### config.mk
export PLATFORM = asap7
export DESIGN_NAME = traffic_light_monitor
export DESIGN_NICKNAME = d
export VERILOG_FILES = /design/src/rtl/traffic_light_monitor_pkg.sv /design/src/rtl/traffic_light_monitor_channel.sv /design/src/rtl/traffic_light_monitor.sv
export SDC_FILE = /design/constraint.sdc
export NUM_CORES = 1
export LEC_CHECK = 0
export ABC_CLOCK_PERIOD_IN_PS = 1320
export BUFFER_PORTS_ARGS = -buffer_cell BUFx2_ASAP7_75t_R
export CORE_MARGIN = 1.2
export CORE_UTILIZATION = 65
export CORNER = TC
export CTS_BUF_LIST = BUFx2_ASAP7_75t_R
export CTS_CLUSTER_SIZE = 14
export DETAILED_ROUTE_END_ITERATION = 8
export PLACE_DENSITY = 0.86
export REMOVE_ABC_BUFFERS = 1
export SYNTH_ARGS = -nofsm -noshare
export SYNTH_HDL_FRONTEND = slang
export SYNTH_HIERARCHICAL = 1
export SYNTH_MINIMUM_KEEP_SIZE = 0
export SYNTH_SLANG_ARGS = --single-unit
### constraint.sdc
# times in ps, capacitances in fF
create_clock -name clk -period 1320 [get_ports clk]
set_input_delay 66 -clock clk [delete_from_list [all_inputs] [get_ports clk]]
set_output_delay 66 -clock clk [all_outputs]
set_load 0.5 [all_outputs]
### src/rtl/traffic_light_monitor_pkg.sv
// Shared types for the four-way traffic light monitor: light encoding, error
// codes, direction indices and small classification helpers.
package traffic_pkg;

  typedef enum logic [1:0] {
    GREEN  = 2'd0,
    YELLOW = 2'd1,
    RED    = 2'd2,
    LEFT   = 2'd3
  } traffic_light;

  typedef enum logic [2:0] {
    NONE          = 3'd0,
    ILLEGAL_TRANS = 3'd1,
    CONFLICT      = 3'd2,
    LEFT_CONFLICT = 3'd3,
    SHORT_GREEN   = 3'd4,
    SHORT_YELLOW  = 3'd5,
    RED_TIMEOUT   = 3'd6
  } mon_err_e;

  typedef enum logic [1:0] {
    DIR_N = 2'd0,
    DIR_S = 2'd1,
    DIR_E = 2'd2,
    DIR_W = 2'd3
  } light_dir_e;

  // Any aspect other than RED lets traffic into the junction.
  function automatic logic is_go(traffic_light l);
    return l != RED;
  endfunction

  function automatic logic legal_move(traffic_light p, traffic_light c);
    return ((p == GREEN)  && (c == YELLOW)) ||
           ((p == YELLOW) && (c == RED))    ||
           ((p == RED)    && (c == GREEN))  ||
           ((p == RED)    && (c == LEFT))   ||
           ((p == LEFT)   && (c == YELLOW));
  endfunction

  function automatic light_dir_e first_dir(logic [3:0] v);
    if (v[0])      return DIR_N;
    else if (v[1]) return DIR_S;
    else if (v[2]) return DIR_E;
    else           return DIR_W;
  endfunction

endpackage

### src/rtl/traffic_light_monitor_channel.sv
// Per-direction sequencing checker: remembers the previous aspect and how long
// it has been held, and flags illegal moves, short dwells and red starvation.
module light_channel_checker
  import traffic_pkg::*;
#(
  parameter int MIN_GREEN  = 4,
  parameter int MIN_YELLOW = 2,
  parameter int MAX_RED    = 64,
  parameter int CNT_W      = 8
) (
  input  logic       clk_i,
  input  logic       rst_i,
  input  logic       en_i,
  input  logic       primed_i,
  input  logic [1:0] cur_i,
  output logic       illegal_o,
  output logic       short_green_o,
  output logic       short_yellow_o,
  output logic       red_timeout_o
);

  localparam logic [CNT_W-1:0] DWELL_MAX = '1;
  localparam logic [CNT_W-1:0] MIN_G     = CNT_W'(MIN_GREEN);
  localparam logic [CNT_W-1:0] MIN_Y     = CNT_W'(MIN_YELLOW);
  localparam logic [CNT_W-1:0] MAX_R     = CNT_W'(MAX_RED);
  localparam logic [CNT_W-1:0] ONE       = CNT_W'(1);

  traffic_light     cur_l;
  traffic_light     prev_q, prev_d;
  logic [CNT_W-1:0] dwell_q, dwell_d;

  assign cur_l = traffic_light'(cur_i);

  always_ff @(posedge clk_i or posedge rst_i) begin
    if (rst_i) begin
      prev_q  <= RED;
      dwell_q <= '0;
    end else begin
      prev_q  <= prev_d;
      dwell_q <= dwell_d;
    end
  end

  always_comb begin
    prev_d         = prev_q;
    dwell_d        = dwell_q;
    illegal_o      = 1'b0;
    short_green_o  = 1'b0;
    short_yellow_o = 1'b0;
    red_timeout_o  = 1'b0;
    if (en_i) begin
      prev_d = cur_l;
      if (!primed_i) begin
        dwell_d = ONE;
      end else if (cur_l == prev_q) begin
        // A saturated counter never re-reaches MAX_RED, so the timeout fires once.
        if (dwell_q != DWELL_MAX) begin
          dwell_d       = dwell_q + ONE;
          red_timeout_o = (cur_l == RED) && (dwell_d == MAX_R);
        end
      end else begin
        dwell_d        = ONE;
        illegal_o      = !legal_move(prev_q, cur_l);
        short_green_o  = (prev_q == GREEN)  && (dwell_q < MIN_G);
        short_yellow_o = (prev_q == YELLOW) && (dwell_q < MIN_Y);
      end
    end
  end

endmodule

### src/rtl/traffic_light_monitor.sv
// Passive safety monitor for a four-way junction: per-direction sequencing plus
// cross-axis conflict checks, sticky first-error capture and a violation counter.
module traffic_light_monitor
  import traffic_pkg::*;
#(
  parameter int MIN_GREEN  = 4,
  parameter int MIN_YELLOW = 2,
  parameter int MAX_RED    = 64,
  parameter int CNT_W      = 8
) (
  input  logic             clk,
  input  logic             rst,
  input  logic             en,
  input  logic             err_clr,
  input  logic [1:0]       north,
  input  logic [1:0]       south,
  input  logic [1:0]       east,
  input  logic [1:0]       west,
  output logic             err,
  output logic [2:0]       err_code,
  output logic [1:0]       err_dir,
  output logic [CNT_W-1:0] viol_cnt
);

  localparam logic [CNT_W-1:0] CNT_MAX = '1;
  localparam logic [CNT_W-1:0] CNT_ONE = CNT_W'(1);

  logic [1:0]   raw [4];
  traffic_light lights [4];
  logic [3:0]   go, left_c, illegal, short_g, short_y, red_to;
  logic         chk, conflict, viol;
  mon_err_e     viol_code;
  light_dir_e   viol_dir;

  logic             primed_q, primed_d;
  logic             err_q, err_d;
  mon_err_e         err_code_q, err_code_d;
  light_dir_e       err_dir_q, err_dir_d;
  logic [CNT_W-1:0] viol_cnt_q, viol_cnt_d;

  assign raw[0] = north;
  assign raw[1] = south;
  assign raw[2] = east;
  assign raw[3] = west;

  for (genvar g = 0; g < 4; g++) begin : g_chan
    assign lights[g] = traffic_light'(raw[g]);
    light_channel_checker #(
      .MIN_GREEN (MIN_GREEN),
      .MIN_YELLOW(MIN_YELLOW),
      .MAX_RED   (MAX_RED),
      .CNT_W     (CNT_W)
    ) u_chk (
      .clk_i         (clk),
      .rst_i         (rst),
      .en_i          (en),
      .primed_i      (primed_q),
      .cur_i         (raw[g]),
      .illegal_o     (illegal[g]),
      .short_green_o (short_g[g]),
      .short_yellow_o(short_y[g]),
      .red_timeout_o (red_to[g])
    );
  end

  assign chk = en && primed_q;

  always_comb begin
    go     = '0;
    left_c = '0;
    for (int d = 0; d < 4; d++) begin
      go[d] = is_go(lights[d]);
      // Partner head across the same axis: N<->S, E<->W.
      left_c[d] = chk && (lights[d] == LEFT) && (lights[d ^ 1] == GREEN);
    end
    conflict = chk && (go[0] || go[1]) && (go[2] || go[3]);
  end

  always_comb begin
    viol_code = NONE;
    viol_dir  = DIR_N;
    if (conflict) begin
      viol_code = CONFLICT;
      viol_dir  = first_dir(go);
    end else if (|left_c) begin
      viol_code = LEFT_CONFLICT;
      viol_dir  = first_dir(left_c);
    end else if (|illegal) begin
      viol_code = ILLEGAL_TRANS;
      viol_dir  = first_dir(illegal);
    end else if (|short_g) begin
      viol_code = SHORT_GREEN;
      viol_dir  = first_dir(short_g);
    end else if (|short_y) begin
      viol_code = SHORT_YELLOW;
      viol_dir  = first_dir(short_y);
    end else if (|red_to) begin
      viol_code = RED_TIMEOUT;
      viol_dir  = first_dir(red_to);
    end
    viol = (viol_code != NONE);
  end

  always_comb begin
    primed_d   = en;
    err_d      = err_q;
    err_code_d = err_code_q;
    err_dir_d  = err_dir_q;
    viol_cnt_d = viol_cnt_q;
    if (err_clr) begin
      // A violation in the clearing cycle becomes the new first error.
      err_d      = viol;
      err_code_d = viol_code;
      err_dir_d  = viol_dir;
      viol_cnt_d = viol ? CNT_ONE : '0;
    end else if (viol) begin
      if (!err_q) begin
        err_d      = 1'b1;
        err_code_d = viol_code;
        err_dir_d  = viol_dir;
      end
      if (viol_cnt_q != CNT_MAX) viol_cnt_d = viol_cnt_q + CNT_ONE;
    end
  end

  always_ff @(posedge clk or posedge rst) begin
    if (rst) begin
      primed_q   <= 1'b0;
      err_q      <= 1'b0;
      err_code_q <= NONE;
      err_dir_q  <= DIR_N;
      viol_cnt_q <= '0;
    end else begin
      primed_q   <= primed_d;
      err_q      <= err_d;
      err_code_q <= err_code_d;
      err_dir_q  <= err_dir_d;
      viol_cnt_q <= viol_cnt_d;
    end
  end

  assign err      = err_q;
  assign err_code = err_code_q;
  assign err_dir  = err_dir_q;
  assign viol_cnt = viol_cnt_q;

endmodule

==> results of run 1 <==
==> power by group <==
| part | leakage [nW] | internal (W) | switching (W) |
|---|---|---|---|
| registers | 8.57 | 0.0000368 | 0.00000520 |
| clock network | 0.520 | 0.00000464 | 0.0000154 |
| logic | 33.0 | 0.0000157 | 0.0000178 |
==> final timing paths <==
check | from | to | slack, ps
max | en | err_dir[1] | 821
min | err_clr | err | 22
max reg2reg | primed_q | err_dir[1] | 836
min reg2reg | err_code[1] | err_code[1] | 58
max in group asynchronous | rst | g_chan[0].u_chk/prev_q[1] | 1241
min in group asynchronous | rst | g_chan[0].u_chk/dwell_q[7] | 24
==> metrics by stage <==
stage	worst slack, ps	total power, W	hold WS [ps]	instances
after global placement	776.3	0.00007582	58.43	566
final	821.3	0.00009548	22.22	573
after global routing	811.9	0.00009967	18.70	573
after floorplan	882.2	0.00006894	55.62	473
after CTS	829.9	0.00009566	21.11	573
after detailed placement	769.2	0.00007663	60.44	566
==> cell type report <==
| class | instances | area, um2 |
|---|---|---|
| inverter | 63 | 2.756 |
| tap | 68 | 1.983 |
| timing repair buffer | 25 | 1.823 |
| clock buffer | 5 | 0.3645 |
| fill | 454 | 23.61 |
| multi-input combinational | 300 | 32.81 |
| tie | 55 | 2.406 |
| clock inverter | 2 | 0.1604 |
| sequential | 55 | 20.85 |
==> cell families after synthesis <==
logic type      count (synthesis)  synth area share [%]
buf+inv                        82                 8.381
simple gates                  152                 26.01
compound gates                134                 25.76
other cells                     5                0.3719
flops                          55                 35.46
xor+xnor                       14                 4.017
==> layer usage <==
metal  global-route usage (%)  wire [um]  up-vias
M7                          0          0        -
M6                          0          0        0
M5                      1.456         23        0
M4                      1.755         98       26
M3                      19.92        540      274
M2                      21.77        378     2375
M1                          -          -     1622
==> registers in the layout (all words and copies together) (netlist names) <==
register / flops
err: 1
err_code: 3
primed_q: 1
viol_cnt: 8
err_dir: 2
g_chan.u_chk/dwell_q: 32
g_chan.u_chk/prev_q: 8
==> synth_stat cells (2+ instances only) <==
cell type	number
INVx1_ASAP7_75t_R	63
DFFASRHQNx1_ASAP7_75t_R	55
AO21x1_ASAP7_75t_R	35
AOI21x1_ASAP7_75t_R	25
NOR2x1_ASAP7_75t_R	24
OA21x2_ASAP7_75t_R	21
AND3x1_ASAP7_75t_R	19
NAND2x1_ASAP7_75t_R	19
OA211x2_ASAP7_75t_R	17
OR3x1_ASAP7_75t_R	17
AND2x2_ASAP7_75t_R	15
OR4x1_ASAP7_75t_R	15
NOR3x1_ASAP7_75t_R	12
AOI211x1_ASAP7_75t_R	10
BUFx6f_ASAP7_75t_R	10
OAI21x1_ASAP7_75t_R	10
AND5x1_ASAP7_75t_R	8
AO32x1_ASAP7_75t_R	8
XNOR2x1_ASAP7_75t_R	8
XNOR2x2_ASAP7_75t_R	6
BUFx2_ASAP7_75t_R	5
TIEHIx1_ASAP7_75t_R	5
AND2x4_ASAP7_75t_R	4
AND4x1_ASAP7_75t_R	4
AND4x2_ASAP7_75t_R	4
AOI22x1_ASAP7_75t_R	4
BUFx3_ASAP7_75t_R	4
OR2x2_ASAP7_75t_R	4
OR5x2_ASAP7_75t_R	4
OR4x2_ASAP7_75t_R	2
==> worst reg2reg max path, delay by kind of cell, from the launching register on <==
kind / cells / stage delay (ps)
buffers and inverters: 1 / 42
DFF: 1 / 63
AOI/OAI and AO/OA: 3 / 108
and+or+nand+nor: 6 / 255
==> metrics.txt, run 1 <==
peak supply drop 0.7118 mV; critical path endpoint category register; Yosys top cell area share 35.46%; buffer and inverter count on the worst path 1; drt drc 0; Inserted Diodes 0; unrepaired setup endpoints after global routing no; floorplan core area 86.75 um2; post-route fraction of the period consumed by the critical path 37.78%; type of the tightest min-delay check in -> reg; largest area contributor in the synthesized netlist DFFASRHQNx1_ASAP7_75t_R; starting utilization of the core area 67.78%; share of synthesized flip-flops with an asynchronous set or reset 100.0%; largest cells by area after synthesis DFFASRHQNx1_ASAP7_75t_R, AO21x1_ASAP7_75t_R, AOI21x1_ASAP7_75t_R; reg2reg path depth 10; slew margin rel. a little over a third; launching element type of the critical path primary input; Worst-Skew Late Latency 59 ps; Post-Route Skew 7.090 ps; hold-fix buffer count after cts 0; overflow left after global routing 0; result of the run finished, final reports clean; PortBufs 25; distinct cell type count of the synthesized netlist 35; final-report max-slew violation count 0; final layout net count 517; power density over the cells between 1500 and 2000 mW/mm2; aggregate negative setup slack 0 ps; endpoints failing setup 0; clock tree root buffer cell BUFx2_ASAP7_75t_R; required time of the critical path 1362 ps; detailed placement HPWL ~800 um; critical path type in -> reg; final standard cell area without fillers 63.15 um2; post-layout min period 498.7 ps; number of instances resized during post-cts repair 0; die span in y 11.91 um; YS warnings 36; CP max stage delay 74 ps; most frequent cells in the layout INVx1_ASAP7_75t_R, DFFASRHQNx1_ASAP7_75t_R, TIEHIx1_ASAP7_75t_R, AO21x1_ASAP7_75t_R, BUFx2_ASAP7_75t_R; Inserted Clock Buffers 5; list of cells traversed by the critical path BUFx2, AND3x1, AND5x1, OA211x2, AND3x1, OR4x2, OR2x2, OR5x1, OA21x2, NOR2x1, AO22x2; iteration count of the initial detailed-routing pass 4; share of post-route cells with drive strength above 1 22.38%; clock transition at the registers of the reported paths just under 50 ps; level count of the clock H-tree 2; combined area of all synthesized cells slightly below 60 um2; dominant delay contributor by cell family on the critical path simple AND/OR/NAND/NOR gates; largest buffer count on any clock path 2; hold depth 2; Global Route Usage Sum 9.299%; DR vias 4297; synthesis-to-finish area growth 7.389%; Top FF cell, synth DFFASRHQNx1_ASAP7_75t_R; via count of the first global-routing pass just under 4000; cell repeated most along the worst path AND3x1_ASAP7_75t_R; mean instance size in the synthesized netlist between 0.1 and 0.15 um2; vias per inst 7.499; arrival time worst endpoint 540 ps; total wire length after detailed routing between 1000 and 1500 um; pin count of the biggest net entering global routing 48; number of synthesized register bits 55; routed length per placed instance 1.817 um; first-pass GRT wire length 1772 um; clock tree from TritonCTS done; top-level port count 26; highest achievable clock rate ~2 GHz; setup repair bufs after CTS 0; maximum capacitance violations 0; worst slew pin tran a little over 200 ps; sink count of the clock tree 55; global placement routability congestion roughly 0.57; Max Fanout on Critical Path 47; most common library cell in the layout ignoring fill and taps INVx1_ASAP7_75t_R; gate count after technology mapping 442; DRC violation total after the first TritonRoute iteration 150; leakage component of the power between 40 and 50 nW; number of hold violations in the final report 0; Seq/Total Area, Yosys 35.46%; Placement Rows 34; final core utilization 72.79%; Die Outline Area 141.9 um2; Critical-path top delay cell OR5x1_ASAP7_75t_R; critical path depth in cells 11; area of placed instances 62.62 um2; die width 11.91 um; number of nets with antenna violations after detailed routing 0
No activity file was read; power rests on OpenSTA's default activity.
==> run 2, diff against run 1 <==
- ABC_AREA: unset -> 1
- ABC_CLOCK_PERIOD_IN_PS: 1320 -> 465
- CORE_UTILIZATION: 65 -> 64
- PLACE_DENSITY: 0.86 -> 0.85
- clock period: 1320 -> 465 ps (I/O delays scaled with it)
==> run 2 against run 1 <==
Register-to-register slack lost 810 ps. Design area grew 28%. Via count grew 16%. Total power grew to 3.3 times the previous value. Non-clock buffer count grew 26. Synthesized cell count grew 34%. Die area grew 20%. Clock-buffer cell count is the same. Critical path type is now reg -> reg. Routed wire length grew 17%. Area after synthesis grew 23%. Hold slack lost 18 ps. Setup slack lost 800 ps.
==> metrics.txt, run 2 <==
result of the run finished, final reports clean; post-layout min period approximately 440 ps; gate count after technology mapping 592 (+34%); DRC violation total after the first TritonRoute iteration 152 (+1.3%); share of synthesized flip-flops with an asynchronous set or reset 100.0% (unchanged); unrepaired setup endpoints after global routing no; die span in y 13.04 um (+9.5%); via count of the first global-routing pass 4782 (+21%); Critical-path top delay cell DFFASRHQNx1_ASAP7_75t_R; aggregate negative setup slack 0 ps (unchanged); post-route fraction of the period consumed by the critical path a little over nine tenths; worst flop-to-flop path startpoint primed_q; synthesis-to-finish area growth 11.56%; Yosys top cell area share 28.79% (-6.7 points); power density over the cells 3903 mW/mm2 (+160%); share of post-route cells with drive strength above 1 21.41% (-0.97 points); critical path type reg -> reg; slew margin rel. 56.52% (+21 points); clock transition at the registers of the reported paths 50 ps (about the same); clock tree root buffer cell BUFx2_ASAP7_75t_R; Top FF cell, synth DFFASRHQNx1_ASAP7_75t_R; endpoints failing setup 0 (unchanged); Largest register FFs 32 (unchanged); routed length per placed instance 1.578 um (-13%); total power of the final layout 0.0003153 W (+230%); list of cells traversed by the critical path INVx5, NAND2x1, OR5x1, NOR2x1, NOR2x2, NAND2x2, INVx2, NAND2x1, OAI21x1, NAND3x2, INVx1, AOI21x1, AOI21x1, NOR2x1; top-level port count 26 (unchanged); count leader, synth NOR2x1_ASAP7_75t_R; final standard cell area without fillers 80.79 um2 (+28%); Worst-Skew Late Latency 63 ps (+4 ps); YS warnings 36 (unchanged); launch point of the worst hold path south[0]; most common library cell in the layout ignoring fill and taps NOR2x1_ASAP7_75t_R; Seq/Total Area, Yosys 28.79% (-6.7 points); leakage component of the power 54.96 nW (+31%); Die Outline Area 170.0 um2 (+20%); area of placed instances 78.83 um2 (+26%); most frequent cells in the layout NOR2x1_ASAP7_75t_R, INVx1_ASAP7_75t_R, NAND2x1_ASAP7_75t_R, DFFASRHQNx1_ASAP7_75t_R, TIEHIx1_ASAP7_75t_R; maximum capacitance violations 0 (unchanged); minimum setup slack after placement 27.04 ps (-742.2 ps); distinct cell type count of the synthesized netlist 30 (-14%); sink count of the clock tree 55 (unchanged); largest buffer count on any clock path 2 (unchanged); buffer and inverter count on the worst path 3 (+2); drt drc 0 (unchanged); dominant delay contributor by cell family on the critical path simple AND/OR/NAND/NOR gates; number of hold violations in the final report 0 (unchanged); detailed placement HPWL 965.8 um (+20%); mean instance size in the synthesized netlist 0.1223 um2 (-8.0%); die width 13.04 um (+9.5%); number of instances resized during post-cts repair 0 (unchanged); arrival time worst endpoint 487 ps (-53 ps); PortBufs 25 (unchanged); Inserted Clock Buffers 5 (unchanged); most used standard cells in the synthesized netlist NOR2x1_ASAP7_75t_R, INVx1_ASAP7_75t_R, NAND2x1_ASAP7_75t_R, DFFASRHQNx1_ASAP7_75t_R; required time of the critical path 511 ps (-851 ps); number of synthesized register bits 55 (unchanged); origin of the worst setup path primed_q; iteration count of the initial detailed-routing pass 4 (unchanged); floorplan core area 108.6 um2 (+25%); level count of the clock H-tree 2 (unchanged); final core utilization 74.40% (+1.6 points); first-pass GRT wire length 2103 um (+19%); worst slew pin tran 139.1 ps (-66.67 ps); number of nets with antenna violations after detailed routing 0 (unchanged); vias per inst 6.484 (-14%); Global Route Usage Sum 9.314% (+0.015 points); global placement routability congestion 0.5594 (-2.0%); final-report max-slew violation count 0 (unchanged); launching element type of the critical path register; clock tree from TritonCTS done; least setup slack across all paths after layout 23.64 ps (-797.6 ps); Placement Rows 38 (+12%); total wire length after detailed routing 1218 um (+17%); critical path endpoint category register; starting utilization of the core area 66.69% (-1.1 points); type of the tightest min-delay check in -> reg; Max Fanout on Critical Path 17 (-64%); DR vias 5006 (+16%); largest cells by area after synthesis DFFASRHQNx1_ASAP7_75t_R, NOR2x1_ASAP7_75t_R, NAND2x1_ASAP7_75t_R; Inserted Diodes 0 (unchanged); peak supply drop 2.564 mV (+260%); highest achievable clock rate around 2.3 GHz; combined area of all synthesized cells 72.42 um2 (+23%); Post-Route Skew 6.602 ps (-0.4879 ps); final layout net count 707 (+37%); register containing the most flip-flops in the final layout g_chan.u_chk/dwell_q; filler cell count in the final layout 549 (+21%); pin count of the biggest net entering global routing 21 (-56%); overflow left after global routing 0 (unchanged); largest area contributor in the synthesized netlist DFFASRHQNx1_ASAP7_75t_R; CP max stage delay 83 ps (+9 ps)
-- run 2: changes by cell type after synthesis, moves of 17 or more --
cell | before | now
NOR2x1_ASAP7_75t_R | 24 | 100
NAND2x1_ASAP7_75t_R | 19 | 87
INVx1_ASAP7_75t_R | 63 | 92
OAI21x1_ASAP7_75t_R | 10 | 39
OA211x2_ASAP7_75t_R | 17 | 0
XOR2x2_ASAP7_75t_R | 0 | 17
-- run 2: power by group --
part	switching, W	internal [W]	leakage, nW
clock network	0.0000450	0.0000131	0.520
registers	0.0000128	0.000108	8.59
logic	0.0000833	0.0000529	45.8
total	0.000141	0.000174	55.0
-- run 2: logic make-up after synthesis --
| kind of cell | synth area share (%) |
|---|---|
| simple gates | 39.80 |
| compound gates | 17.60 |
| buf+inv | 7.087 |
| flops | 28.79 |
| xor+xnor | 6.422 |
| other cells | 0.3020 |
-- run 2: cell type report --
class	instances	area, um2	area share (%)
Clock buffer	5	0.3645	0.4512
Clock inverter	3	0.1895	0.2346
Inverter	103	4.709	5.829
Multi-Input combinational cell	424	46.22	57.21
Sequential cell	55	20.85	25.81
Tap cell	76	2.216	2.743
Tie cell	55	2.406	2.978
Timing Repair Buffer	51	3.835	4.746
-- run 2: through the flow --
step                      cells  hold slack (ps)
after floorplan             637            12.87
after global placement      745            38.03
after detailed placement    745            37.95
after CTS                   768           0.3995
after global routing        772            1.230
final                       772            4.513
-- run 2: timing repair --
action                                 4_1_cts  5_1_grt
endpoints found under the hold margin       65        3
hold buffers                                15        3
setup endpoints to repair                    0        1
setup buffers                                0        1
-- run 2: per-layer routing --
metal  routed length, um  vias to the layer above  share of wire [%]  GRT usage (%)
M4                    87                       14                7.1          2.348
M7                     0                        -                  0              0
M6                     0                        0                  0              0
M2                   448                     2793                 37          20.11
M1                     -                     2014                  -              -
M3                   666                      185                 55          20.85
M5                    16                        0                1.3          1.636
-- run 2: worst paths after layout --
check                                            end  slack, ps  depth (start not counted)
min in group asynchronous                   primed_q          5                          3
max reg2reg                              viol_cnt[5]         24                         14
min                        g_chan[1].u_chk/prev_q[0]          5                          3
min reg2reg                              err_code[1]         54                          1
max                                      viol_cnt[5]         24                         14
max in group asynchronous  g_chan[0].u_chk/prev_q[1]        386                          4
-- run 2: worst reg2reg max path, stage delays in order, from the launching register on --
cell and delay, ps:
DFFASRHQNx1_ASAP7_75t_R 83, INVx5_ASAP7_75t_R 38, NAND2x1_ASAP7_75t_R 25, OR5x1_ASAP7_75t_R 50
NOR2x1_ASAP7_75t_R 23, NOR2x2_ASAP7_75t_R 19, NAND2x2_ASAP7_75t_R 21, INVx2_ASAP7_75t_R 14
NAND2x1_ASAP7_75t_R 18, OAI21x1_ASAP7_75t_R 18, NAND3x2_ASAP7_75t_R 27, INVx1_ASAP7_75t_R 19
AOI21x1_ASAP7_75t_R 38, AOI21x1_ASAP7_75t_R 19, NOR2x1_ASAP7_75t_R 13
==> run 3, diff against run 2 <==
--- a/config.mk
+++ b/config.mk
@@ -17,2 +17,3 @@
 export PLACE_DENSITY = 0.85
+export RECOVER_POWER = 25
 export REMOVE_ABC_BUFFERS = 1
==> constraint.sdc (replaced) <==
# times in ps, capacitances in fF
create_clock -name clk -period 465 [get_ports clk]
set_input_delay 0 -clock clk [delete_from_list [all_inputs] [get_ports clk]]
set_output_delay 0 -clock clk [all_outputs]
set_load 0.5 [all_outputs]
==> run 3 against run 2 <==
Fmax hardly changed. Clock-buffer cell count stayed put. Total power is 1.6% higher. Largest cell class unchanged. Largest power group unchanged.
==> metrics.txt, run 3 (synthesis gave the netlist of run 2 again) <==
result of the run finished, final reports clean; register containing the most flip-flops in the final layout g_chan.u_chk/dwell_q; DR vias 5118 (+2.2%); Multi-input gate area 46.22 um2 (unchanged); worst slew pin tran 136.3 ps (-2.798 ps); aggregate negative setup slack 0 ps (unchanged); reg2reg path depth 14 (unchanged); total wire length after detailed routing 1256 um (+3.1%); dominant delay contributor by cell family on the critical path simple AND/OR/NAND/NOR gates; endpoints failing setup 0 (unchanged); detailed placement HPWL 984.9 um (+2.0%); list of cells traversed by the critical path INVx5, NAND2x1, OR5x1, NOR2x1, NOR2x2, NAND2x2, INVx2, NAND2x1, OAI21x1, NAND3x2, INVx1, AOI21x1, AOI21x1, NOR2x1; CP max stage delay 84 ps (about the same); leakage component of the power 56.09 nW (+2.1%); arrival time worst endpoint 488 ps (about the same); sequential cell area in the final layout 20.85 um2 (unchanged); final standard cell area without fillers 81.97 um2 (+1.5%); number of hold violations in the final report 0 (unchanged); vias per inst 6.495 (+0.16%); launching element type of the critical path register; first-pass GRT wire length 2122 um (+0.90%); type of the tightest min-delay check in -> reg; starting utilization of the core area 66.69% (unchanged); Inserted Clock Buffers 5 (unchanged); clock transition at the registers of the reported paths 51 ps (about the same); Placement Rows 38 (unchanged); hold depth 4 (+1); share of post-route cells with drive strength above 1 23.17% (+1.8 points); Inserted Diodes 0 (unchanged); number of instances resized during post-cts repair 0 (unchanged); largest buffer count on any clock path 2 (unchanged); floorplan core area 108.6 um2 (unchanged); M4 routed wirelength 105 um (+21%); overflow left after global routing 0 (unchanged); power density over the cells 3907 mW/mm2 (+0.10%); synthesis-to-finish area growth 13.19%; drt drc 0 (unchanged); peak supply drop 1.958 mV (-24%); critical path depth in cells 14 (unchanged); Max Fanout on Critical Path 17 (unchanged); sink count of the clock tree 55 (unchanged); required time of the critical path 512 ps (about the same); slew margin rel. 57.40% (+0.87 points); global placement routability congestion 0.5565 (-0.52%); iteration count of the initial detailed-routing pass 3 (-1); wl on M2 438 um (-2.2%); area of placed instances 78.83 um2 (unchanged); final-report max-slew violation count 0 (unchanged); Die Outline Area 170.0 um2 (unchanged); number of nets with antenna violations after detailed routing 0 (unchanged); most common library cell in the layout ignoring fill and taps NOR2x1_ASAP7_75t_R; filler cell count in the final layout 573 (+4.4%); Worst-Skew Late Latency 62 ps (about the same); routed length per placed instance 1.594 um (+1.0%); top-level port count 26 (unchanged); maximum capacitance violations 0 (unchanged); clock tree from TritonCTS done; die width 13.04 um (unchanged); highest metal layer used by the detailed router M5; buffer and inverter count on the worst path 3 (unchanged); most frequent cells in the layout NOR2x1_ASAP7_75t_R, INVx1_ASAP7_75t_R, NAND2x1_ASAP7_75t_R, BUFx2_ASAP7_75t_R; pin count of the biggest net entering global routing 18 (-14%); DRC violation total after the first TritonRoute iteration 72 (-53%); via count of the first global-routing pass 4885 (+2.2%); highest achievable clock rate 2.266 GHz (about the same); Post-Route Skew 7.542 ps (+0.9405 ps); Largest register FFs 32 (unchanged); level count of the clock H-tree 2 (unchanged); unrepaired setup endpoints after global routing no; Critical-path top delay cell DFFASRHQNx1_ASAP7_75t_R; post-route fraction of the period consumed by the critical path 94.91% (about the same); Routed M3 length 691 um (+3.8%); critical path endpoint category register; post-layout min period 441.3 ps (-0.02840 ps); clock tree root buffer cell BUFx2_ASAP7_75t_R; PortBufs 25 (unchanged); Global Route Usage Sum 9.460% (+0.15 points); final layout net count 723 (+2.3%); die span in y 13.04 um (unchanged); critical path type reg -> reg; reg2reg setup slack 24 ps (about the same)
[run 3: report_power, final]
part / switching, W / internal [W] / total [W]
sequential: 0.0000129 / 0.000108 / 0.000121
clock: 0.0000466 / 0.0000133 / 0.0000599
combinational: 0.0000842 / 0.0000550 / 0.000139
total: 0.000144 / 0.000176 / 0.000320
[run 3: area by class of cell]
class	count	area share, %
Timing Repair Buffer	67	6.101
Inverter	103	5.745
Multi-Input combinational cell	424	56.39
Sequential cell	55	25.44
Tie cell	55	2.935
Tap cell	76	2.704
Clock inverter	3	0.2490
Clock buffer	5	0.4447
[run 3: per-stage QoR]
step                util [%]  cells  total power, W  worst slack (ps)  hold slack [ps]
CTS                    75.34    786       0.0003209             16.62          0.05605
floorplan                  -    637       0.0002324             48.73           -10.38
global route           75.48    788       0.0003333             5.024            1.434
detailed placement     72.60    745       0.0002585             22.80            15.08
global placement       72.60    745       0.0002559             35.04            14.93
finish                 75.48    788       0.0003202             23.67            3.481
[run 3: worst reg2reg max path: cells and delay by family (launching register included)]
kind            cells  stage delay, ps
compound gates      3              77
buf+inv             3              71
flops               1              84
simple gates        8             194
[run 3: what timing repair did]
item / 4_1_cts / 5_1_grt
hold endpoints to repair: 81 / 1
setup endpoints to repair: 0 / 6
setup buffers: 0 / 1
hold buffers: 33 / 1
[run 3: final timing paths]
check                            start                        end
max reg2reg                   primed_q                viol_cnt[3]
max                           primed_q                viol_cnt[3]
min reg2reg                err_code[1]                err_code[1]
max in group asynchronous          rst  g_chan[0].u_chk/prev_q[1]
min                           south[1]  g_chan[1].u_chk/prev_q[1]
min in group asynchronous          rst  g_chan[2].u_chk/prev_q[1]
[run 3: layer usage]
metal / track usage [%] / vias up
M6: 0 / 0
M2: 20.17 / 2803
M4: 2.087 / 22
M7: 0 / -
M3: 21.36 / 247
M5: 2.002 / 0
M1: - / 2046
